This run uses the ASAP7 PDK with modified .lib files. The gates' delay, capacitance and power values were changed, so the results differ from those of the original ASAP7. The other PDK files (.lef, .gds, wire RC) are unchanged.

==> config.mk <==
export PLATFORM = asap7
export DESIGN_NAME = ofdm_sym_scheduler
export DESIGN_NICKNAME = d
export VERILOG_FILES = /design/src/rtl/ofdm_sym_scheduler.sv
export SDC_FILE = /design/constraint.sdc
export NUM_CORES = 1
export LEC_CHECK = 0
export ABC_AREA = 0
export BC_NLDM_LIB_FILES = /design/modified/asap7sc7p5t_AO_RVT_FF_nldm_211120.lib /design/modified/asap7sc7p5t_INVBUF_RVT_FF_nldm_220122.lib /design/modified/asap7sc7p5t_OA_RVT_FF_nldm_211120.lib /design/modified/asap7sc7p5t_SIMPLE_RVT_FF_nldm_211120.lib /design/modified/asap7sc7p5t_SEQ_RVT_FF_nldm_220123.lib
export CORE_MARGIN = 2
export CORE_UTILIZATION = 55
export CORNER = BC
export CTS_CLUSTER_SIZE = 14
export DETAILED_ROUTE_END_ITERATION = 7
export DONT_BUFFER_PORTS = 1
export GPL_TIMING_DRIVEN = 0
export MAX_ROUTING_LAYER = M5
export PLACE_DENSITY = 0.76
export SYNTH_ARGS = -nofsm -noshare
export SYNTH_HDL_FRONTEND = slang
export SYNTH_SLANG_ARGS = --single-unit
==> constraint.sdc <==
# times in ps, capacitances in fF
create_clock -name CLK_I -period 150 [get_ports CLK_I]
set_input_delay 15 -clock CLK_I [delete_from_list [all_inputs] [get_ports CLK_I]]
set_output_delay 15 -clock CLK_I [all_outputs]
set_load 0.5 [all_outputs]
==> src/rtl/ofdm_sym_scheduler.sv <==
// ofdm_sym_scheduler
//
// Symbol-framing controller placed directly upstream of the pilot inserter
// in the 802.16 OFDM transmit chain. It gates the upstream word stream into
// bursts of DATA_PER_SYM words. Each burst gets its own downstream bus cycle,
// so the pilot inserter restarts its subcarrier and pilot counters on every
// CYC_O rising edge. Between bursts CYC_O is held low for GAP_CYC cycles so
// the inserter can drain. The block counts symbols per frame and pulses
// DONE_O when the frame is complete.
//
// Ports
//   CLK_I      system clock, rising edge
//   RST_I      synchronous active-high reset
//   START_I    frame start pulse, honoured only while idle
//   ABORT_I    abandon the current frame (everything except RST_I loses to it)
//   NSYM_I     symbols per frame, latched when a start is accepted
//   DAT_I      upstream sample {Im, Re}
//   CYC_I      upstream bus cycle
//   STB_I      upstream strobe
//   WE_I       upstream write enable
//   ACK_O      upstream acknowledge
//   DAT_O      sample to the pilot inserter (zero outside a burst)
//   CYC_O      per-symbol downstream bus cycle, registered
//   STB_O      downstream strobe
//   WE_O       downstream write enable, same as STB_O
//   ACK_I      downstream acknowledge
//   BUSY_O     high whenever a frame is in progress
//   DONE_O     one-cycle pulse at the end of a frame
//   SYM_CNT_O  index of the current symbol within the frame, from 0

module ofdm_sym_scheduler #(
    parameter int DATA_PER_SYM = 192,
    parameter int GAP_CYC      = 64,
    parameter int SYM_W        = 8
) (
    input  logic             CLK_I,
    input  logic             RST_I,
    input  logic             START_I,
    input  logic             ABORT_I,
    input  logic [SYM_W-1:0] NSYM_I,
    input  logic [31:0]      DAT_I,
    input  logic             CYC_I,
    input  logic             STB_I,
    input  logic             WE_I,
    output logic             ACK_O,
    output logic [31:0]      DAT_O,
    output logic             CYC_O,
    output logic             STB_O,
    output logic             WE_O,
    input  logic             ACK_I,
    output logic             BUSY_O,
    output logic             DONE_O,
    output logic [SYM_W-1:0] SYM_CNT_O
);

    // The word counter only ever needs to hold 0 .. DATA_PER_SYM-1.
    localparam int WCNT_W = (DATA_PER_SYM > 1) ? $clog2(DATA_PER_SYM) : 1;
    // GAP_CYC is limited to 1..255, so an 8-bit gap counter always suffices.
    localparam int GAP_W  = 8;

    localparam logic [WCNT_W-1:0] WORD_LAST = WCNT_W'(DATA_PER_SYM - 1);
    localparam logic [GAP_W-1:0]  GAP_LAST  = GAP_W'(GAP_CYC - 1);

    localparam logic [1:0] ST_IDLE = 2'd0;
    localparam logic [1:0] ST_OPEN = 2'd1;
    localparam logic [1:0] ST_XFER = 2'd2;
    localparam logic [1:0] ST_GAP  = 2'd3;

    logic [1:0]        state;
    logic [1:0]        next_state;
    logic              cyc_q;
    logic              done_q;
    logic [WCNT_W-1:0] word_cnt;
    logic [GAP_W-1:0]  gap_cnt;
    logic [SYM_W-1:0]  sym_cnt;
    logic [SYM_W-1:0]  nsym_q;

    logic in_xfer;
    logic handshake;
    logic start_ok;
    logic word_last;
    logic gap_last;
    logic sym_last;

    // Bus pass-through is purely combinational so a burst adds no latency;
    // outside XFER the strobe, acknowledge and data are forced to zero so no
    // upstream word can slip through during OPEN, GAP or IDLE.
    always_comb begin
        in_xfer   = (state == ST_XFER);
        STB_O     = in_xfer & CYC_I & STB_I & WE_I;
        WE_O      = STB_O;
        handshake = STB_O & ACK_I;
        ACK_O     = handshake;
        DAT_O     = in_xfer ? DAT_I : 32'd0;
    end

    always_comb begin
        start_ok  = START_I && (NSYM_I != '0);
        word_last = (word_cnt == WORD_LAST);
        gap_last  = (gap_cnt == GAP_LAST);
        sym_last  = (sym_cnt == (nsym_q - SYM_W'(1)));
    end

    // Next-state logic. ABORT_I is applied last so it overrides whatever
    // transition the current state would otherwise take.
    always_comb begin
        next_state = state;
        case (state)
            ST_IDLE: if (start_ok) next_state = ST_OPEN;
            ST_OPEN: next_state = ST_XFER;
            ST_XFER: if (handshake && word_last) next_state = ST_GAP;
            ST_GAP:  if (gap_last) next_state = sym_last ? ST_IDLE : ST_OPEN;
            default: next_state = ST_IDLE;
        endcase
        if (ABORT_I) begin
            next_state = ST_IDLE;
        end
    end

    // CYC_O is registered from the next state so it rises with OPEN and
    // falls the cycle after the last handshake or an abort.
    always_ff @(posedge CLK_I) begin
        if (RST_I) begin
            state    <= ST_IDLE;
            cyc_q    <= 1'b0;
            done_q   <= 1'b0;
            word_cnt <= '0;
            gap_cnt  <= '0;
            sym_cnt  <= '0;
            nsym_q   <= '0;
        end else begin
            state  <= next_state;
            cyc_q  <= (next_state == ST_OPEN) || (next_state == ST_XFER);
            done_q <= 1'b0;
            if (ABORT_I) begin
                // A handshake in this cycle still completes on the bus but
                // is deliberately not counted.
                word_cnt <= '0;
                gap_cnt  <= '0;
                sym_cnt  <= '0;
            end else begin
                case (state)
                    ST_IDLE: begin
                        if (start_ok) begin
                            nsym_q   <= NSYM_I;
                            sym_cnt  <= '0;
                            word_cnt <= '0;
                            gap_cnt  <= '0;
                        end
                    end
                    ST_XFER: begin
                        if (handshake) begin
                            word_cnt <= word_last ? '0 : word_cnt + WCNT_W'(1);
                        end
                    end
                    ST_GAP: begin
                        if (gap_last) begin
                            gap_cnt <= '0;
                            // The symbol counter stops at NSYM-1, so it never
                            // wraps even with NSYM_I at its maximum.
                            if (sym_last) begin
                                done_q <= 1'b1;
                            end else begin
                                sym_cnt <= sym_cnt + SYM_W'(1);
                            end
                        end else begin
                            gap_cnt <= gap_cnt + GAP_W'(1);
                        end
                    end
                    default: ;
                endcase
            end
        end
    end

    always_comb begin
        CYC_O     = cyc_q;
        DONE_O    = done_q;
        BUSY_O    = (state != ST_IDLE);
        SYM_CNT_O = sym_cnt;
    end

endmodule

==> asap7_excerpts/config.mk <==
# Some lines of asap7/config.mk
# A value set with ?= is a default, which the design's own settings replace.
export DONT_USE_CELLS          = *x1p*_ASAP7* *xp*_ASAP7*
export DONT_USE_CELLS          += SDF* ICG*
export IO_PLACER_H             ?= M4
export IO_PLACER_V             ?= M5
export MIN_ROUTING_LAYER       ?= M2
export MIN_CLK_ROUTING_LAYER   ?= M4
export MAX_ROUTING_LAYER       ?= M7
==> asap7_excerpts/tech.lef <==
# Some lines of asap7/lef/asap7_tech_1x_201209.lef
LAYER M2
  TYPE ROUTING ;
  DIRECTION HORIZONTAL ;
  WIDTH 0.018 ;
  PITCH 0.045 0.036 ;
END M2
LAYER M3
  TYPE ROUTING ;
  DIRECTION VERTICAL ;
  PITCH 0.036 ;
  WIDTH 0.018 ;
END M3
LAYER M4
  TYPE ROUTING ;
  DIRECTION HORIZONTAL ;
  PITCH 0.048 ;
  WIDTH 0.024 ;
END M4
LAYER M5
  TYPE ROUTING ;
  DIRECTION VERTICAL ;
  PITCH 0.048 ;
  WIDTH 0.024 ;
END M5
LAYER M6
  TYPE ROUTING ;
  DIRECTION HORIZONTAL ;
  PITCH 0.064 ;
  WIDTH 0.032 ;
END M6
LAYER M7
  TYPE ROUTING ;
  DIRECTION VERTICAL ;
  PITCH 0.064 ;
  WIDTH 0.032 ;
  TYPE ROUTING ;
  DIRECTION VERTICAL ;
END M7
# Some lines of asap7/lef/asap7sc7p5t_28_R_1x_220121a.lef
SITE asap7sc7p5t
  CLASS CORE ;
  SIZE 0.054 BY 0.270 ;
END asap7sc7p5t
==> asap7_excerpts/setRC.tcl <==
# Some lines of asap7/setRC.tcl
# kohm/um and fF/um, for estimates until the routed wires are extracted.
set_layer_rc -layer M2 -resistance 4.62311E-02 -capacitance 1.84542E-01
set_layer_rc -layer M3 -resistance 3.63251E-02 -capacitance 1.53955E-01
set_layer_rc -layer M4 -resistance 2.03083E-02 -capacitance 1.89434E-01
set_layer_rc -layer M5 -resistance 1.93005E-02 -capacitance 1.71593E-01
set_layer_rc -layer M6 -resistance 1.18619E-02 -capacitance 1.76146E-01
set_layer_rc -layer M7 -resistance 1.25311E-02 -capacitance 1.47030E-01
set_wire_rc -signal -resistance 3.23151E-02 -capacitance 1.73323E-01
set_wire_rc -clock -resistance 5.13971E-02 -capacitance 1.44549E-01
==> asap7_excerpts/modified/cells.lib <==
/* Modified .lib (not the original ASAP7 values) */
/* An excerpt, not the whole library; the values are the modified ones that the flow read. It holds,
   for a selection of cell families, the type with the most total area after synthesis (run 1). Some
   cells of the worst setup path after layout (run 1) are included. Delay tables are given for some
   arcs of that path, cut to the rows and columns near its slews and loads. Of an arc's conditions,
   only those that set its delay on the path are kept. The other tables are samples, cut to their
   first index points. Units and nominal conditions, the same in each file, are given once. Other
   cells, attributes and tables are omitted. */
/* /design/modified/asap7sc7p5t_AO_RVT_FF_nldm_211120.lib (modified) */
library (asap7sc7p5t_AO_RVT_FF_nldm_211120) {
  delay_model : table_lookup;
  capacitive_load_unit (1,ff);
  leakage_power_unit : "1pW";
  time_unit : "1ps";
  voltage_unit : "1V";
  nom_voltage : 0.77;
  lu_table_template (delay_template_7x7_x1) {
    variable_1 : input_net_transition;
    variable_2 : total_output_net_capacitance;
  }
  cell (AOI211x1_ASAP7_75t_R) {
    area : 0.17496;
    leakage_power () {
      value : 95.8504;
    }
    pin (Y) {
      direction : output;
      function : "(!A1 * !B * !C) + (!A2 * !B * !C)";
      max_capacitance : 46.08;
    }
    pin (A1) {
      direction : input;
      capacitance : 0.750931;
    }
    pin (A2) {
      direction : input;
      capacitance : 0.81754;
    }
    pin (B) {
      direction : input;
      capacitance : 0.79956;
    }
    pin (C) {
      direction : input;
      capacitance : 0.868938;
    }
  }
  cell (AOI221x1_ASAP7_75t_R) {
    area : 0.20412;
    pin (Y) {
      direction : output;
      function : "(!A1 * !B1 * !C) + (!A1 * !B2 * !C) + (!A2 * !B1 * !C) + (!A2 * !B2 * !C)";
      max_capacitance : 46.08;
      timing () {
        related_pin : "C";
        timing_sense : negative_unate;
        timing_type : combinational;
        when : "(A1 * !A2 * B1 * !B2)";
        cell_fall (delay_template_7x7_x1) {
          index_1 ("5, 10");
          index_2 ("0.72, 1.44, 2.88");
          values ( \
            "5.46128, 7.41097, 11.1131", \
            "6.4905, 8.39643, 12.144" \
          );
        }
      }
    }
    pin (A1) {
      direction : input;
      capacitance : 0.800044;
    }
    pin (A2) {
      direction : input;
      capacitance : 0.762361;
    }
    pin (B1) {
      direction : input;
      capacitance : 0.802008;
    }
    pin (B2) {
      direction : input;
      capacitance : 0.768502;
    }
    pin (C) {
      direction : input;
      capacitance : 0.78174;
    }
  }
}
/* /design/modified/asap7sc7p5t_INVBUF_RVT_FF_nldm_220122.lib (modified) */
library (asap7sc7p5t_INVBUF_RVT_FF_nldm_211120) {
  lu_table_template (delay_template_7x7_x1) {
    variable_1 : input_net_transition;
    variable_2 : total_output_net_capacitance;
  }
  cell (BUFx2_ASAP7_75t_R) {
    area : 0.0729;
    leakage_power () {
      value : 133.947;
    }
    pin (Y) {
      direction : output;
      function : "A";
      max_capacitance : 92.16;
    }
    pin (A) {
      direction : input;
      capacitance : 0.507797;
    }
  }
  cell (BUFx3_ASAP7_75t_R) {
    area : 0.08748;
    pin (Y) {
      direction : output;
      function : "A";
      max_capacitance : 92.16;
      timing () {
        related_pin : "A";
        timing_sense : positive_unate;
        timing_type : combinational;
        cell_rise (delay_template_7x7_x1) {
          index_1 ("10, 20, 40");
          index_2 ("1.44, 2.88, 5.76");
          values ( \
            "7.7454, 8.71878, 10.422", \
            "9.33704, 10.3221, 12.0327", \
            "11.4442, 12.4658, 14.1957" \
          );
        }
      }
    }
    pin (A) {
      direction : input;
      capacitance : 0.610291;
    }
  }
  cell (INVx1_ASAP7_75t_R) {
    area : 0.04374;
    leakage_power () {
      value : 52.1859;
    }
    pin (Y) {
      direction : output;
      function : "!A";
      max_capacitance : 46.08;
      timing () {
        related_pin : "A";
        timing_sense : negative_unate;
        timing_type : combinational;
        cell_rise (delay_template_7x7_x1) {
          index_1 ("5, 10, 20");
          index_2 ("0.72, 1.44");
          values ( \
            "4.99362, 6.89237", \
            "6.41468, 8.50924", \
            "8.42575, 11.208" \
          );
        }
      }
    }
    pin (A) {
      direction : input;
      capacitance : 0.615344;
    }
  }
}
/* /design/modified/asap7sc7p5t_OA_RVT_FF_nldm_211120.lib (modified) */
library (asap7sc7p5t_OA_RVT_FF_nldm_211120) {
  lu_table_template (delay_template_7x7_x1) {
    variable_1 : input_net_transition;
    variable_2 : total_output_net_capacitance;
  }
  cell (OA21x2_ASAP7_75t_R) {
    area : 0.10206;
    leakage_power () {
      value : 174.038;
    }
    pin (Y) {
      direction : output;
      function : "(A1 * B) + (A2 * B)";
      max_capacitance : 92.16;
    }
    pin (A1) {
      direction : input;
      capacitance : 0.513236;
    }
    pin (A2) {
      direction : input;
      capacitance : 0.538247;
    }
    pin (B) {
      direction : input;
      capacitance : 0.528146;
    }
  }
  cell (OA31x2_ASAP7_75t_R) {
    area : 0.2187;
    pin (Y) {
      direction : output;
      function : "(A1 * B1) + (A2 * B1) + (A3 * B1)";
      max_capacitance : 92.16;
      timing () {
        related_pin : "A2";
        timing_sense : positive_unate;
        timing_type : combinational;
        cell_fall (delay_template_7x7_x1) {
          index_1 ("5, 10, 20");
          index_2 ("1.44, 2.88");
          values ( \
            "14.5454, 16.7218", \
            "15.5135, 17.6821", \
            "17.3453, 19.5241" \
          );
        }
      }
    }
    pin (A1) {
      direction : input;
      capacitance : 0.810793;
    }
    pin (A2) {
      direction : input;
      capacitance : 0.814368;
    }
    pin (A3) {
      direction : input;
      capacitance : 0.961713;
    }
    pin (B1) {
      direction : input;
      capacitance : 0.461616;
    }
  }
}
/* /design/modified/asap7sc7p5t_SIMPLE_RVT_FF_nldm_211120.lib (modified) */
library (asap7sc7p5t_SIMPLE_RVT_FF_nldm_250407) {
  lu_table_template (delay_template_7x7) {
    variable_1 : input_net_transition;
    variable_2 : total_output_net_capacitance;
  }
  power_lut_template (power_template_7x7) {
    variable_1 : input_transition_time;
    variable_2 : total_output_net_capacitance;
  }
  cell (AND3x1_ASAP7_75t_R) {
    area : 0.08748;
    cell_leakage_power : 90.2752;
    leakage_power () {
      value : 90.2752;
    }
    pin (Y) {
      direction : output;
      function : "(A * B * C)";
      max_capacitance : 46.08;
      timing () {
        related_pin : "A";
        timing_sense : positive_unate;
        timing_type : combinational;
        cell_rise (delay_template_7x7) {
          index_1 ("5, 10, 20");
          index_2 ("0.72, 1.44, 2.88");
          values ( \
            "10.1017, 11.7435, 14.5469", \
            "10.907, 12.5396, 15.3387", \
            "12.5034, 14.1446, 16.9525" \
          );
        }
      }
      internal_power () {
        related_pin : "C";
        rise_power (power_template_7x7) {
          index_1 ("5, 10, 20");
          index_2 ("0.72, 1.44, 2.88");
          values ( \
            "0.575779, 0.591415, 0.610283", \
            "0.558801, 0.574268, 0.593196", \
            "0.543049, 0.553167, 0.570028" \
          );
        }
      }
    }
    pin (A) {
      direction : input;
      capacitance : 0.705588;
    }
    pin (B) {
      direction : input;
      capacitance : 0.661443;
    }
    pin (C) {
      direction : input;
      capacitance : 0.69705;
    }
  }
  cell (NAND2x1_ASAP7_75t_R) {
    area : 0.08748;
    cell_leakage_power : 129.25;
    leakage_power () {
      value : 129.25;
    }
    pin (Y) {
      direction : output;
      function : "(!A) + (!B)";
      max_capacitance : 46.08;
      timing () {
        related_pin : "A";
        timing_sense : negative_unate;
        timing_type : combinational;
        cell_rise (delay_template_7x7) {
          index_1 ("5, 10");
          index_2 ("0.72, 1.44");
          values ( \
            "5.19581, 6.53732", \
            "6.29397, 7.64349" \
          );
        }
      }
    }
    pin (A) {
      direction : input;
      capacitance : 1.0574;
    }
    pin (B) {
      direction : input;
      capacitance : 1.05894;
    }
  }
  cell (NOR2x1_ASAP7_75t_R) {
    area : 0.08748;
    cell_leakage_power : 91.7458;
    leakage_power () {
      value : 91.7458;
    }
    pin (Y) {
      direction : output;
      function : "(!A * !B)";
      max_capacitance : 46.08;
      timing () {
        related_pin : "A";
        timing_sense : negative_unate;
        timing_type : combinational;
        cell_rise (delay_template_7x7) {
          index_1 ("5, 10");
          index_2 ("0.72, 1.44, 2.88");
          values ( \
            "5.49154, 7.02048, 10.0109", \
            "6.47794, 8.05568, 11.061" \
          );
        }
      }
    }
    pin (A) {
      direction : input;
      capacitance : 1.19838;
    }
    pin (B) {
      direction : input;
      capacitance : 1.21461;
    }
  }
  cell (OR3x1_ASAP7_75t_R) {
    area : 0.08748;
    cell_leakage_power : 133.964;
    leakage_power () {
      value : 133.964;
    }
    pin (Y) {
      direction : output;
      function : "(A) + (B) + (C)";
      max_capacitance : 46.08;
      internal_power () {
        related_pin : "C";
        rise_power (power_template_7x7) {
          index_1 ("5, 10, 20");
          index_2 ("0.72, 1.44, 2.88");
          values ( \
            "0.422265, 0.436083, 0.447425", \
            "0.411753, 0.422741, 0.435756", \
            "0.401892, 0.411718, 0.423828" \
          );
        }
      }
    }
    pin (A) {
      direction : input;
      capacitance : 0.764823;
    }
    pin (B) {
      direction : input;
      capacitance : 0.717429;
    }
    pin (C) {
      direction : input;
      capacitance : 0.756134;
    }
  }
  cell (OR4x1_ASAP7_75t_R) {
    area : 0.10206;
    pin (Y) {
      direction : output;
      function : "(A) + (B) + (C) + (D)";
      max_capacitance : 46.08;
      timing () {
        related_pin : "D";
        timing_sense : positive_unate;
        timing_type : combinational;
        cell_fall (delay_template_7x7) {
          index_1 ("5, 10");
          index_2 ("0.72, 1.44, 2.88");
          values ( \
            "17.8342, 19.8486, 23.1435", \
            "18.3907, 20.4036, 23.695" \
          );
        }
      }
    }
    pin (A) {
      direction : input;
      capacitance : 0.768608;
    }
    pin (B) {
      direction : input;
      capacitance : 0.717965;
    }
    pin (C) {
      direction : input;
      capacitance : 0.716431;
    }
    pin (D) {
      direction : input;
      capacitance : 0.737618;
    }
  }
  cell (XNOR2x1_ASAP7_75t_R) {
    area : 0.17496;
    cell_leakage_power : 231.522;
    leakage_power () {
      value : 231.522;
    }
    pin (Y) {
      direction : output;
      function : "(A * B) + (!A * !B)";
      max_capacitance : 46.08;
    }
    pin (A) {
      direction : input;
      capacitance : 1.3786;
    }
    pin (B) {
      direction : input;
      capacitance : 1.39338;
    }
  }
  cell (XOR2x1_ASAP7_75t_R) {
    area : 0.17496;
    pin (Y) {
      direction : output;
      function : "(A * !B) + (!A * B)";
      max_capacitance : 46.08;
      timing () {
        related_pin : "A";
        timing_sense : positive_unate;
        timing_type : combinational;
        when : "!B";
        cell_rise (delay_template_7x7) {
          index_1 ("5, 10, 20");
          index_2 ("1.44, 2.88, 5.76");
          values ( \
            "16.2427, 20.5118, 28.6982", \
            "17.8729, 22.1256, 30.3157", \
            "20.5032, 24.7482, 32.9442" \
          );
        }
      }
    }
    pin (A) {
      direction : input;
      capacitance : 1.39437;
    }
    pin (B) {
      direction : input;
      capacitance : 1.39147;
    }
  }
}
/* /design/modified/asap7sc7p5t_SEQ_RVT_FF_nldm_220123.lib (modified) */
library (asap7sc7p5t_SEQ_RVT_FF_nldm_220123) {
  lu_table_template (delay_template_7x7) {
    variable_1 : input_net_transition;
    variable_2 : total_output_net_capacitance;
  }
  power_lut_template (passive_power_template_7x1) {
    variable_1 : input_transition_time;
  }
  cell (DFFHQNx1_ASAP7_75t_R) {
    area : 0.2916;
    leakage_power () {
      value : 195.907;
    }
    pin (QN) {
      direction : output;
      function : "IQN";
      max_capacitance : 46.08;
      timing () {
        related_pin : "CLK";
        timing_sense : non_unate;
        timing_type : rising_edge;
        cell_rise (delay_template_7x7) {
          index_1 ("5, 10, 20");
          index_2 ("1.44, 2.88, 5.76");
          values ( \
            "24.4769, 28.0717, 34.0887", \
            "25.4887, 29.0877, 35.1181", \
            "27.2085, 30.8027, 36.8206" \
          );
        }
      }
    }
    pin (CLK) {
      direction : input;
      capacitance : 0.433268;
      internal_power () {
        when : "(!D * !QN)";
        fall_power (passive_power_template_7x1) {
          index_1 ("5, 10, 20");
          values ( \
            "1.30659, 1.29604, 1.28666" \
          );
        }
      }
    }
    pin (D) {
      direction : input;
      capacitance : 0.51572;
    }
    ff (IQN,IQNN) {
      clocked_on : "CLK";
      next_state : "!D";
    }
  }
}
(results with the modified .lib)
Word-level counts from Yosys, hierarchy flattened. Cells that the tools add are included.

Input port bits: 48. Output and inout bits: 46. Bits in registers: 36.

Equality and inequality tests: 12. Multiplexer cells: 17. Reduce and logical (&&, ||, !) cells: 14. Add/sub/neg operators: 4. Bitwise gates (word level): 7.

Operators by type and width (count): two-way mux 8 bit (6); case mux 8 bit (2 select lines) (3); two-way mux 32 bit (1); adder 8 x 1 -> 8 bit (second input constant) (3); equality test 8 x 6 -> 1 bit (second input constant) (1); equality test 8 bit (1); equality test 8 bit (second input constant) (1); two-way mux 2 bit (4); case mux 2 bit (4 select lines) (1); nonzero test 8 bit (1); subtractor 8 x 1 -> 8 bit (second input constant) (1); equality test 2 bit (second input constant) (3); inequality test 2 bit (second input constant) (3); AND reduction 3 bit (2); nonzero test 2 bit (3); bitwise AND 1 bit (4); equality test 2 x 1 -> 1 bit (second input constant) (2); AND reduction 4 bit (1); OR reduction 4 bit (1); inverter 1 bit (3); logical AND 1 bit (2); logical NOT 2 bit (1); two-way mux 1 bit (2); inequality test 2 x 1 -> 1 bit (second input constant) (1); 3 further kinds (3).

Longest topological paths before layout. Gate-level depths: netlist (run 1).

Word-level depth: 11. Gate-level depth with buffers: 9. Depth with buffers taken out: 6.

Least setup slack after synthesis (run 1). No wires, ideal clock.

Path kind: flip-flop to flip-flop. From: register nsym_q[5]. To: register sym_cnt[5] (netlist: SYM_CNT_O[5]). Arrival time: 148.5 ps. Data required time: 139.9 ps. Period minus slack after synthesis: 158.6 ps. Cell stages (with the launch flop): 9. Path buffers: 2. Setup slack: -8.6 ps. Cell sequence: DFFHQNx1 > XOR2x1 > XNOR2x1 > OA31x2 > OA211x2 > BUFx6f > BUFx12f > OR4x1 > OAI21x1.

Cells in the longest elaborated chain, start to end: 4.

Ends and longest elaborated chain: start, declared (line 76) `logic [SYM_W-1:0] nsym_q;`; start signal, assigned (line 130) `nsym_q <= '0;`; start signal, assigned (line 145) `nsym_q <= NSYM_I;`; subtractor 8 x 1 -> 8 bit (line 101) `sym_last = (sym_cnt == (nsym_q - SYM_W'(1)));`; equality test 8 bit (line 101); inequality test 2 bit (no line); AND reduction 4 bit (no line); end signal, assigned (line 164) `sym_cnt <= sym_cnt + SYM_W'(1);`; end, declared (line 75) `logic [SYM_W-1:0] sym_cnt;`.

No other way between the ends. A chain may end at the register's enable or synchronous reset.

Worst setup path after layout (run 1).
From: register nsym_q[7]. To: register sym_cnt[5] (netlist: SYM_CNT_O[5]).

The elaborated chain is that of the path after synthesis.

The excerpt's cells in the synthesized netlist (run 1).
Cells by type: DFFHQNx1 (count 36, area 10.498 um^2); AND3x1 (count 40, area 3.499 um^2); OR3x1 (count 24, area 2.100 um^2); BUFx2 (count 27, area 1.968 um^2); OA21x2 (count 17, area 1.735 um^2); NAND2x1 (count 17, area 1.487 um^2); AOI211x1 (count 8, area 1.400 um^2); NOR2x1 (count 13, area 1.137 um^2); INVx1 (count 25, area 1.094 um^2); OR4x1 (count 7, area 0.714 um^2); XNOR2x1 (count 3, area 0.525 um^2); XOR2x1 (count 3, area 0.525 um^2); BUFx3 (count 5, area 0.437 um^2); OA31x2 (count 1, area 0.219 um^2); AOI221x1 (count 1, area 0.204 um^2); other types (23) (count 85, area 10.308 um^2); all cells (count 312, area 37.850 um^2).

Worst setup path after layout (run 1), arc by arc. Loads are pin plus wire capacitance. Wire resistance can move a delay away from a plain table lookup.

Path kind: flip-flop to flip-flop. Clock arrival at the launching flip-flop: 20.9 ps.

Arcs: DFFHQNx1 (pins CLK -> QN, edge in and out rise -> rise, input wire delay 0.0 ps, input slew 13.4 ps, fanout 3, output load 2.17 fF, arc delay 27.8 ps, arrival at the output 48.7 ps); BUFx3 (pins A -> Y, edge in and out rise -> rise, input wire delay 0.1 ps, input slew 14.5 ps, fanout 1, output load 1.42 fF, arc delay 8.4 ps, arrival at the output 57.3 ps); XOR2x1 (pins A -> Y, edge in and out rise -> rise, input wire delay 0.1 ps, input slew 3.8 ps, fanout 2, output load 2.30 fF, arc delay 18.3 ps, arrival at the output 75.7 ps); BUFx3 (pins A -> Y, edge in and out rise -> rise, input wire delay 0.2 ps, input slew 21.3 ps, fanout 1, output load 1.22 fF, arc delay 9.3 ps, arrival at the output 85.2 ps); AOI221x1 (pins C -> Y, edge in and out rise -> fall, input wire delay 0.2 ps, input slew 3.8 ps, fanout 2, output load 1.70 fF, arc delay 7.8 ps, arrival at the output 93.2 ps); OA31x2 (pins A2 -> Y, edge in and out fall -> fall, input wire delay 0.1 ps, input slew 18.7 ps, fanout 1, output load 0.48 fF, arc delay 15.6 ps, arrival at the output 108.9 ps); OA211x2 (pins B -> Y, edge in and out fall -> fall, input wire delay 0.0 ps, input slew 6.1 ps, fanout 1, output load 1.23 fF, arc delay 21.9 ps, arrival at the output 130.8 ps); BUFx6f (pins A -> Y, edge in and out fall -> fall, input wire delay 0.1 ps, input slew 9.0 ps, fanout 7, output load 7.91 fF, arc delay 8.7 ps, arrival at the output 139.6 ps); BUFx12f (pins A -> Y, edge in and out fall -> fall, input wire delay 1.5 ps, input slew 8.0 ps, fanout 5, output load 4.87 fF, arc delay 7.5 ps, arrival at the output 148.6 ps); OR4x1 (pins D -> Y, edge in and out fall -> fall, input wire delay 0.3 ps, input slew 3.8 ps, fanout 1, output load 1.29 fF, arc delay 19.2 ps, arrival at the output 168.1 ps); OAI21x1 (pins B -> Y, edge in and out fall -> rise, input wire delay 0.1 ps, input slew 9.2 ps, fanout 1, output load 0.59 fF, arc delay 4.6 ps, arrival at the output 172.8 ps).

Arrival time: 172.8 ps. Data required time: 165.6 ps. Setup slack: -7.2 ps.

(results with the modified .lib)
==> summary.md, run 1 <==
| Metric | Value |
|---|---|
| Netlist cell types | `38` |
| Cell Rows | `30` |
| Syn-to-layout area delta | `12.3%` |
| Vias per cell | `7.33` |
| Port bufs | `0` |
| IO Pins | `94` |
| Worst Path Arrival | `173 ps` |
| M3 routed WL | `402 µm` |
| CP startpoint kind | `flip-flop` |
| Reg clk slew, reported paths | `14 ps` |
| DRC | `0` |
| Die area | `151 µm²` |
| Worst R2R End | `SYM_CNT_O[5]` |
| Initial cell density of the core | `56.9%` |
| Hold_sp | `RST_I` |
| Antenna diodes | `0` |
| Clock Latency Late Sink | `21 ps` |
| Status | `finished with violations` |
| Critical path class | `reg -> reg` |
| Gr usage total | `8.52%` |
| Die Ht | `12.3 µm` |
| Post-DP HPWL | `664 µm` |
| Root buffer cell | `BUFx2` |
| Worst Tran Pin Value | `38.1 ps` |
| Worst setup margin | `-7.20 ps` |
| Iteration-0 DRC Markers | `79` |
| Wirelength per Cell | `2.18 µm` |
| Synthesized net count | `360` |
| Hold path depth | `2` |
| Mapped Avg Cell Area | `0.121 µm²` |
| LEAKAGE | `43.0 nW` |
| Dpl ws | `-13.4 ps` |
| Pin count of the biggest net entering global routing | `12` |
| #FFs+latches synth | `36` |
| RSZ-0062 raised after global routing | `true` |
| Minimum clock period | `157 ps` |
| Worst reg2reg startpoint | `nsym_q[7]` |
| Die X-Extent | `12.3 µm` |
| Antenna violation net count after detailed routing | `0` |
| Initial DRT Pass Iterations | `2` |
| CTS tree | `built` |
| Cell Pwr Density | `25700 nW/µm²` |
| Ys Warns | `1` |
| Violated checks | `setup timing` |
| Post-Syn Area | `37.9 µm²` |
| Setup violations, final | `10` |
| R2R depth | `10` |
| Clk sink count | `36` |
| Final Hold Fails | `0` |
| Final period utilization | `105%` |
| Final #Nets | `385` |
| WL M4 | `83 µm` |
| Slew Limit Headroom | `88.1%` |
| CP Capture Type | `flip-flop` |
| Vias in the first global route | `2700` |
| Slew Viols, Final | `0` |
| CP Max Fanout | `7` |
| HP Class | `in -> reg` |
| Post-synthesis sequential area ratio | `27.7%` |
| Final Util | `63.9%` |
| Layout cell share with drive strength beyond 1 | `38.8%` |
| WP data required | `166 ps` |
| Setup slack, reg-to-reg | `-7 ps` |
| H-tree depth | `2` |
| RePlAce Congestion | `0.608` |
| FMAX | `6360 MHz` |
| Drt total wl | `867 µm` |
| Max IR drop VDD | `5.78 mV` |
| Hold worst-path end | `word_cnt[2]` |
| Post-Synthesis Cells | `312` |
| Final Skew | `1.93 ps` |
| Vias | `2918` |
| Overflow after GRT | `0` |
| Fin Setup TNS | `-42.9 ps` |
| WL M2 | `288 µm` |
| CTS Hold Bufs | `0` |
| Total CTS buffers | `5` |
| MaxCap Viol Count | `0` |
| Bufs on Longest Clock Path | `2` |
| Hold_ws | `9.08 ps` |
| Core area | `66.5 µm²` |
| First-pass GRT wire length | `1300 µm` |
how the worst max path moves through the flow:
stage | endpoint | slack (ps) | depth (start not counted) | from
6_report | SYM_CNT_O[5] | -7 | 10 | nsym_q[7]
5_1_grt | SYM_CNT_O[5] | -11 | 10 | nsym_q[7]
4_1_cts | SYM_CNT_O[7] | -5 | 8 | nsym_q[2]
3_5_place_dp | SYM_CNT_O[7] | -13 | 8 | nsym_q[5]
3_3_place_gp | SYM_CNT_O[7] | -12 | 8 | nsym_q[5]
2_1_floorplan | SYM_CNT_O[5] | -7 | 8 | nsym_q[5]
cells by family after synthesis:
group	after synthesis	synth area share [%]
compound gates	60	20.0
xor+xnor	10	4.47
buf+inv	63	11.6
flops	36	27.7
simple gates	143	36.1
cells in the mapped netlist (all sizes together):
library cell	number	area [µm²]
XOR2	4	0.685
AO21	2	0.175
NAND2	18	1.63
OA211	12	1.40
OR4	7	0.714
DFFHQN	36	10.5
INV	26	1.15
OAI21	8	0.933
AND5	4	0.816
OR2	9	0.787
AND2	11	0.962
OR3	24	2.10
AO221	2	0.292
OAI22	1	0.146
BUF	37	3.25
NOR3	2	0.321
AOI211	8	1.40
AOI221	1	0.204
AO32	1	0.117
AO211	1	0.233
AND3	40	3.50
OA31	1	0.219
NAND3	1	0.160
AOI21	5	0.583
OR5	8	0.933
OA21	17	1.74
AND4	6	0.612
OA22	1	0.146
XNOR2	6	1.01
NOR2	13	1.14
power breakdown:
group | internal, mW | switching (mW)
registers | 0.667 | 0.00695
logic | 0.134 | 0.0759
clock network | 0.0993 | 0.111
total | 0.900 | 0.194
through the flow:
step / total power, mW / area (µm²) / instances
floorplan: 0.865 / 37.9 / 312
global placement: 0.876 / 39.6 / 372
detailed placement: 0.877 / 39.6 / 372
CTS: 1.08 / 41.3 / 391
global route: 1.11 / 42.5 / 398
finish: 1.09 / 42.5 / 398
routing by layer:
metal  GRT usage, %  up-vias  share of wire [%]
M1                -     1134                  -
M2             13.2     1500                 33
M3             11.8      200                 46
M4             2.91       84                9.6
M5             4.45        0                 11
M6                -        0                  0
M7                -        -                  0
worst max-delay path, stage by stage, from the launching register on:
cell      delay (ps)
DFFHQNx1          28
BUFx3              8
XOR2x1            18
BUFx3              9
AOI221x1           8
OA31x2            16
OA211x2           22
BUFx6f             9
BUFx12f            8
OR4x1             19
OAI21x1            5
sequential cells by signal, indices dropped and copies added (netlist names):
name,cells
DONE_O,1
CYC_O,1
SYM_CNT_O,8
nsym_q,8
state,2
gap_cnt,8
word_cnt,8
cell usage in the layout (no fill, tap or decap), types with 2 or more instances in the layout:
cell type	Yosys	final
OA211x2	12	12
OR4x1	7	7
BUFx2	27	32
BUFx3	5	20
BUFx6f	4	6
AOI211x1	8	8
AOI21x1	5	5
XOR2x1	3	3
NOR3x1	2	2
AO21x1	2	2
AND4x1	6	6
XNOR2x1	3	3
AND2x2	11	11
OR3x1	24	24
XNOR2x2	3	3
OR2x2	9	9
OA21x2	17	17
OAI21x1	8	8
NOR2x2	0	2
NAND2x1	17	17
NOR2x1	13	11
INVx2	1	3
OR5x1	8	8
INVx1	25	25
AO221x1	2	2
AND5x2	2	4
AND3x1	40	40
DFFHQNx1	36	32
DFFHQNx2	0	4
timing repair:
item | CTS | global route
pin swaps | 2 | 11
resized for setup | 2 | 6
endpoints found under the setup margin | 9 | 12
gates cloned | 0 | 1
setup buffers | 12 | 6
cell type report:
| class | instances | area, µm² |
|---|---|---|
| Fill cell | 367 | 24.0 |
| Multi-Input combinational cell | 213 | 23.4 |
| Sequential cell | 36 | 10.6 |
| Buffer | 36 | 3.16 |
| Timing Repair Buffer | 19 | 1.81 |
| Tap cell | 60 | 1.75 |
| Inverter | 26 | 1.15 |
| Clock buffer | 6 | 0.539 |
| Clock inverter | 2 | 0.117 |
Note: power is estimated with default switching activity, not from simulation.
==> run 2: changes to the inputs <==
--- a/config.mk
+++ b/config.mk
@@ -7,15 +7,16 @@
 export LEC_CHECK = 0
 export ABC_AREA = 0
 export BC_NLDM_LIB_FILES = /design/modified/asap7sc7p5t_AO_RVT_FF_nldm_211120.lib /design/modified/asap7sc7p5t_INVBUF_RVT_FF_nldm_220122.lib /design/modified/asap7sc7p5t_OA_RVT_FF_nldm_211120.lib /design/modified/asap7sc7p5t_SIMPLE_RVT_FF_nldm_211120.lib /design/modified/asap7sc7p5t_SEQ_RVT_FF_nldm_220123.lib
+export CAP_MARGIN = 0
 export CORE_MARGIN = 2
-export CORE_UTILIZATION = 55
+export CORE_UTILIZATION = 54
 export CORNER = BC
 export CTS_CLUSTER_SIZE = 14
 export DETAILED_ROUTE_END_ITERATION = 7
 export DONT_BUFFER_PORTS = 1
 export GPL_TIMING_DRIVEN = 0
 export MAX_ROUTING_LAYER = M5
-export PLACE_DENSITY = 0.76
+export PLACE_DENSITY = 0.74
 export SYNTH_ARGS = -nofsm -noshare
 export SYNTH_HDL_FRONTEND = slang
 export SYNTH_SLANG_ARGS = --single-unit
(results with the modified .lib)
==> summary.md, run 2 (synthesized netlist as in run 1, its figures left out) <==
| Metric | Value |
|---|---|
| Critical path class | `reg -> reg` |
| Setup violations, final | `10` |
| Switch share | `18.9%` |
| Commonest non-fill, non-tap cell in the layout | `AND3x1` |
| Total CTS buffers | `5` |
| Final #Nets | `385` |
| Clock Latency Late Sink | `22 ps` |
| Cell Pwr Density | `25300 nW/µm²` |
| Final Skew | `2.57 ps` |
| Iteration-0 DRC Markers | `94` |
| H-tree depth | `2` |
| Initial cell density of the core | `56.2%` |
| Pin count of the biggest net entering global routing | `13` |
| Root buffer cell | `BUFx2` |
| Wirelength per Cell | `2.16 µm` |
| Antenna diodes | `0` |
| Slew Viols, Final | `0` |
| Layout cell share with drive strength beyond 1 | `39.1%` |
| DRC | `0` |
| Fin Setup TNS | `-51.7 ps` |
| Overflow after GRT | `0` |
| Reg power frac | `62.6%` |
| Cell Rows | `30` |
| Vias per cell | `7.38` |
| Clock power share | `17.7%` |
| Clk sink count | `36` |
| Port bufs | `0` |
| Worst Tran Pin Value | `37.8 ps` |
| Final period utilization | `105%` |
| Worst setup margin | `-7.26 ps` |
| Internal | `0.873 mW` |
| R2R depth | `8` |
| Core area | `67.4 µm²` |
| Die Ht | `12.4 µm` |
| Multi-input gate area | `23.5 µm²` |
| First-pass GRT wire length | `1290 µm` |
| Register Area | `10.6 µm²` |
| Syn-to-layout area delta | `12.3%` |
| Vias | `2938` |
| M3 routed WL | `390 µm` |
| Minimum clock period | `157 ps` |
| Max IR drop VDD | `5.42 mV` |
| Bufs on Longest Clock Path | `2` |
| Slew Limit Headroom | `88.2%` |
| CP startpoint kind | `flip-flop` |
| CP Capture Type | `flip-flop` |
| Comb power frac | `19.7%` |
| Worst Path Arrival | `174 ps` |
| Final Hold Fails | `0` |
| RSZ-0062 raised after global routing | `true` |
| Slowest CP cell | `DFFHQNx2` |
| WL M2 | `291 µm` |
| Crit-path max cell delay | `30 ps` |
| Hold path depth | `2` |
| Total power draw | `1.08 mW` |
| CTS tree | `built` |
| Die X-Extent | `12.4 µm` |
| CP Max Fanout | `10` |
| Reg clk slew, reported paths | `16 ps` |
| WL M4 | `79 µm` |
| FMAX | `6360 MHz` |
| Post-DP HPWL | `676 µm` |
| Die area | `153 µm²` |
| LEAKAGE | `43.0 nW` |
| NetSw | `0.203 mW` |
| Gr usage total | `8.53%` |
| Violated checks | `setup timing` |
| IO Pins | `94` |
| CTS Hold Bufs | `0` |
| # fillers | `364` |
| HP Class | `in -> reg` |
| RePlAce Congestion | `0.609` |
| Final Util | `63.1%` |
| Initial DRT Pass Iterations | `2` |
| Drt total wl | `861 µm` |
| Antenna violation net count after detailed routing | `0` |
| Status | `finished with violations` |
| WP data required | `167 ps` |
| MaxCap Viol Count | `0` |
| Commonest non-fill, non-tap cells in the layout | `39 x AND3x1, 32 x DFFHQNx1, 32 x BUFx2` |
| Cell Chain, Critical Path | `XOR2x1, XNOR2x1, OA31x2, OA211x2, BUFx6f, BUFx12f, OR4x1, OAI21x1` |
| Vias in the first global route | `2566` |
==> run 2: cell count changes in the layout (fill, tap and decap cells not counted) <==
| cell | before | now |
|---|---|---|
| INVx3 | 0 | 3 |
| INVx2 | 3 | 1 |
| AND3x1 | 40 | 39 |
| AND3x4 | 0 | 1 |
| BUFx3 | 20 | 21 |
| BUFx4f | 1 | 0 |
| BUFx8 | 1 | 0 |
==> run 2: final timing paths <==
kind               start            to  slack (ps)
max            nsym_q[5]  SYM_CNT_O[7]          -7
min            NSYM_I[7]     nsym_q[7]           8
max reg2reg    nsym_q[5]  SYM_CNT_O[7]          -7
min reg2reg  word_cnt[4]   word_cnt[4]          26
==> run 2: worst max-delay path, delay by kind of cell (launching register included) <==
kind / cells / cell delay, ps
xor+xnor: 2 / 39
flops: 1 / 30
buf+inv: 2 / 16
compound gates: 3 / 45
simple gates: 1 / 19
==> run 2: metal layers <==
metal  part of all wire (%)  track usage (%)  vias to the layer above
M1                        -                -                     1135
M2                       34             13.6                     1515
M3                       45             11.5                      198
M4                      9.2             2.69                       90
M5                       12             4.61                        0
M6                        0                -                        0
M7                        0                -                        -
==> run 2: cell type report <==
cell class / instances / area share (%)
Timing Repair Buffer: 19 / 4.18
Clock buffer: 5 / 0.857
Multi-Input combinational cell: 213 / 55.3
Tap cell: 60 / 4.12
Inverter: 26 / 2.71
Buffer: 36 / 7.44
Clock inverter: 3 / 0.514
Sequential cell: 36 / 24.8
==> run 2: power groups by stage <==
stage / Clock (mW) / Sequential (mW) / Combinational, mW
after global routing: 0.202 / 0.673 / 0.219
after global placement: 0 / 0.695 / 0.180
after floorplan: 0 / 0.695 / 0.171
after CTS: 0.192 / 0.674 / 0.198
after detailed placement: 0 / 0.695 / 0.182
final: 0.190 / 0.674 / 0.212
==> run 2: stage by stage <==
stage                     area, µm²  hold slack [ps]  worst slack, ps  std cells
after floorplan                37.9             24.6            -7.26        312
after detailed placement       39.6             25.4            -13.1        372
after global routing           42.5             7.25            -10.6        398
after global placement         39.6             25.7            -12.5        372
final                          42.5             8.25            -7.26        398
after CTS                      41.3             8.15            -5.31        391
==> run 2: repair_timing <==
item / 4_1_cts / 5_1_grt
endpoints found under the setup margin: 9 / 12
pin swaps: 5 / 9
setup buffers: 12 / 7
resized for setup: 3 / 7
==> run 3: changes to the inputs <==
--- a/config.mk
+++ b/config.mk
@@ -5,7 +5,7 @@
 export SDC_FILE = /design/constraint.sdc
 export NUM_CORES = 1
 export LEC_CHECK = 0
-export ABC_AREA = 0
+export ABC_AREA = 1
 export BC_NLDM_LIB_FILES = /design/modified/asap7sc7p5t_AO_RVT_FF_nldm_211120.lib /design/modified/asap7sc7p5t_INVBUF_RVT_FF_nldm_220122.lib /design/modified/asap7sc7p5t_OA_RVT_FF_nldm_211120.lib /design/modified/asap7sc7p5t_SIMPLE_RVT_FF_nldm_211120.lib /design/modified/asap7sc7p5t_SEQ_RVT_FF_nldm_220123.lib
 export CAP_MARGIN = 0
 export CORE_MARGIN = 2
(results with the modified .lib)
==> summary.md, run 3 <==
| Metric | Value |
|---|---|
| Status | `completed` |
| H-tree depth | `2` |
| CP Max Fanout | `10` |
| Slowest CP cell | `DFFHQNx1` |
| Crit-path max cell delay | `32 ps` |
| Total power draw | `1.14 mW` |
| Antenna violation net count after detailed routing | `0` |
| Max IR drop VDD | `5.36 mV` |
| Worst Path Arrival | `161 ps` |
| Port bufs | `0` |
| Bufs on Longest Clock Path | `2` |
| Ys Warns | `1` |
| Wirelength per Cell | `1.98 µm` |
| Initial DRT Pass Iterations | `4` |
| Hold_ws | `3.03 ps` |
| Crit path to | `nsym_q[6]` |
| R2R depth | `8` |
| Root buffer cell | `BUFx2` |
| Cell Chain, Critical Path | `AND2x2, NAND2x1, OR2x2, BUFx3, BUFx3, NAND2x1, OA211x2, BUFx2` |
| First-pass GRT wire length | `1340 µm` |
| Post-Synthesis Cells | `356` |
| Iteration-0 DRC Markers | `52` |
| Final #Nets | `416` |
| Setup violations, final | `0` |
| Die area | `162 µm²` |
| RePlAce Congestion | `0.595` |
| Final Hold Fails | `0` |
| Register Area | `10.5 µm²` |
| Final period utilization | `95.5%` |
| Commonest non-fill, non-tap cells in the layout | `52 x AND3x1, 48 x NAND2x1, 36 x INVx1` |
| Multi-input gate area | `26.4 µm²` |
| Vias per cell | `6.73` |
| Final Util | `60.7%` |
| Drt total wl | `854 µm` |
| Post-synthesis sequential area ratio | `25.4%` |
| Setup slack, reg-to-reg | `7 ps` |
| Commonest non-fill, non-tap cell in the layout | `AND3x1` |
| WP data required | `168 ps` |
| Buf+Inv Stages, Crit Path | `3` |
| Gr usage total | `8.10%` |
| Critical path class | `reg -> reg` |
| Yosys top cell by area | `DFFHQNx1` |
| CP Capture Type | `flip-flop` |
| LEAKAGE | `44.8 nW` |
| Worst R2R End | `nsym_q[6]` |
| Area contributors post-synth | `DFFHQNx1 25%, AND3x1 11%, NAND2x1 10%` |
| RSZ-0062 raised after global routing | `false` |
| Commonest cells in the netlist | `52 x AND3x1, 48 x NAND2x1, 36 x DFFHQNx1, 36 x INVx1, 23 x NOR2x1` |
| Netlist cell types | `36` |
| Antenna diodes | `0` |
| Main flop type after synthesis | `DFFHQNx1` |
| Cell Rows | `31` |
| Clk sink count | `36` |
| Slew Viols, Final | `0` |
| Syn-to-layout area delta | `6.95%` |
| Post-DP HPWL | `714 µm` |
| Mapped Avg Cell Area | `0.116 µm²` |
| FFs w/ async S/R, synth | `0%` |
| Post-Syn Area | `41.3 µm²` |
| Reg clk slew, reported paths | `14 ps` |
| Cell Pwr Density | `25800 nW/µm²` |
| Slew Limit Headroom | `85.5%` |
| CP startpoint kind | `flip-flop` |
| Synthesized net count | `404` |
| Vias | `2902` |
| IO Pins | `94` |
| Die X-Extent | `12.7 µm` |
| Overflow after GRT | `0` |
| Post-synth top area share | `25.4%` |
| HP Class | `in -> reg` |
| Minimum clock period | `143 ps` |
| MaxCap Viol Count | `0` |
| CTS tree | `built` |
| Critical path origin | `state[1]` |
| CP top delay family | `simple AND/OR/NAND/NOR gates` |
| Pin count of the biggest net entering global routing | `12` |
| #FFs+latches synth | `36` |
| Worst reg2reg startpoint | `state[1]` |
| Die Ht | `12.7 µm` |
| Most common cell in the netlist | `AND3x1` |
| CP Depth | `8` |
| DRC | `0` |
| Total CTS buffers | `5` |
| Initial cell density of the core | `56.8%` |
| Layout cell share with drive strength beyond 1 | `31.4%` |
| # fillers | `391` |
| Clock Latency Late Sink | `21 ps` |
| Core area | `72.8 µm²` |
| Worst Tran Pin Value | `46.3 ps` |
| FMAX | `6980 MHz` |
| Final Skew | `1.65 ps` |
| Vias in the first global route | `2810` |
-- run 3: metal layers --
layer | up-vias | global-route usage (%) | routed length, µm | share of wire, %
M7 | - | - | 0 | 0
M4 | 92 | 2.61 | 77 | 9.0
M6 | 0 | - | 0 | 0
M2 | 1479 | 12.0 | 285 | 33
M5 | 0 | 3.49 | 93 | 11
M1 | 1174 | - | - | -
M3 | 157 | 12.4 | 397 | 46
-- run 3: worst min-delay path by stage --
stage,depth (start not counted),from,endpoint
final,2,ABORT_I,state[1]
after global routing,2,ABORT_I,state[1]
after CTS,2,ABORT_I,state[1]
after detailed placement,1,RST_I,state[0]
after global placement,1,RST_I,state[0]
after floorplan,1,RST_I,state[0]
-- run 3: through the flow --
step | setup WS [ps] | setup TNS [ps] | cell area, µm² | std cells
after floorplan | 8.29 | 0 | 41.3 | 356
after global placement | -0.763 | -0.767 | 43.1 | 418
after detailed placement | -3.59 | -19.6 | 43.1 | 418
after CTS | 0.565 | 0 | 43.9 | 428
after global routing | 0.791 | 0 | 44.2 | 431
final | 6.74 | 0 | 44.2 | 431
-- run 3: power breakdown --
| group | internal, mW | switching (mW) | total (mW) |
|---|---|---|---|
| combinational | 0.155 | 0.124 | 0.279 |
| clock | 0.0747 | 0.112 | 0.187 |
| sequential | 0.668 | 0.00756 | 0.676 |
| total | 0.898 | 0.244 | 1.14 |
-- run 3: final cells by class --
| type | count | area share (%) |
|---|---|---|
| timing repair buffer | 5 | 1.06 |
| buffer | 28 | 5.15 |
| multi-input combinational | 247 | 59.8 |
| clock buffer | 6 | 0.990 |
| tap | 62 | 4.09 |
| inverter | 45 | 4.82 |
| clock inverter | 2 | 0.297 |
| sequential | 36 | 23.8 |
-- run 3: cell families (layout without fill, tap and decap cells) --
kind of cell / Yosys count / count (layout) / share of synthesized area (%)
simple gates: 177 / 177 / 43.9
buf+inv: 73 / 86 / 10.7
compound gates: 62 / 62 / 16.8
flops: 36 / 36 / 25.4
xor+xnor: 8 / 8 / 3.21
-- run 3: repair_timing --
| item | CTS | global route |
|---|---|---|
| setup buffers | 0 | 3 |
| endpoints found under the setup margin | 3 | 8 |
| gates resized for setup | 2 | 0 |
| hold buffers | 2 | 0 |
| hold endpoints to repair | 2 | 0 |
| pin swaps | 0 | 2 |
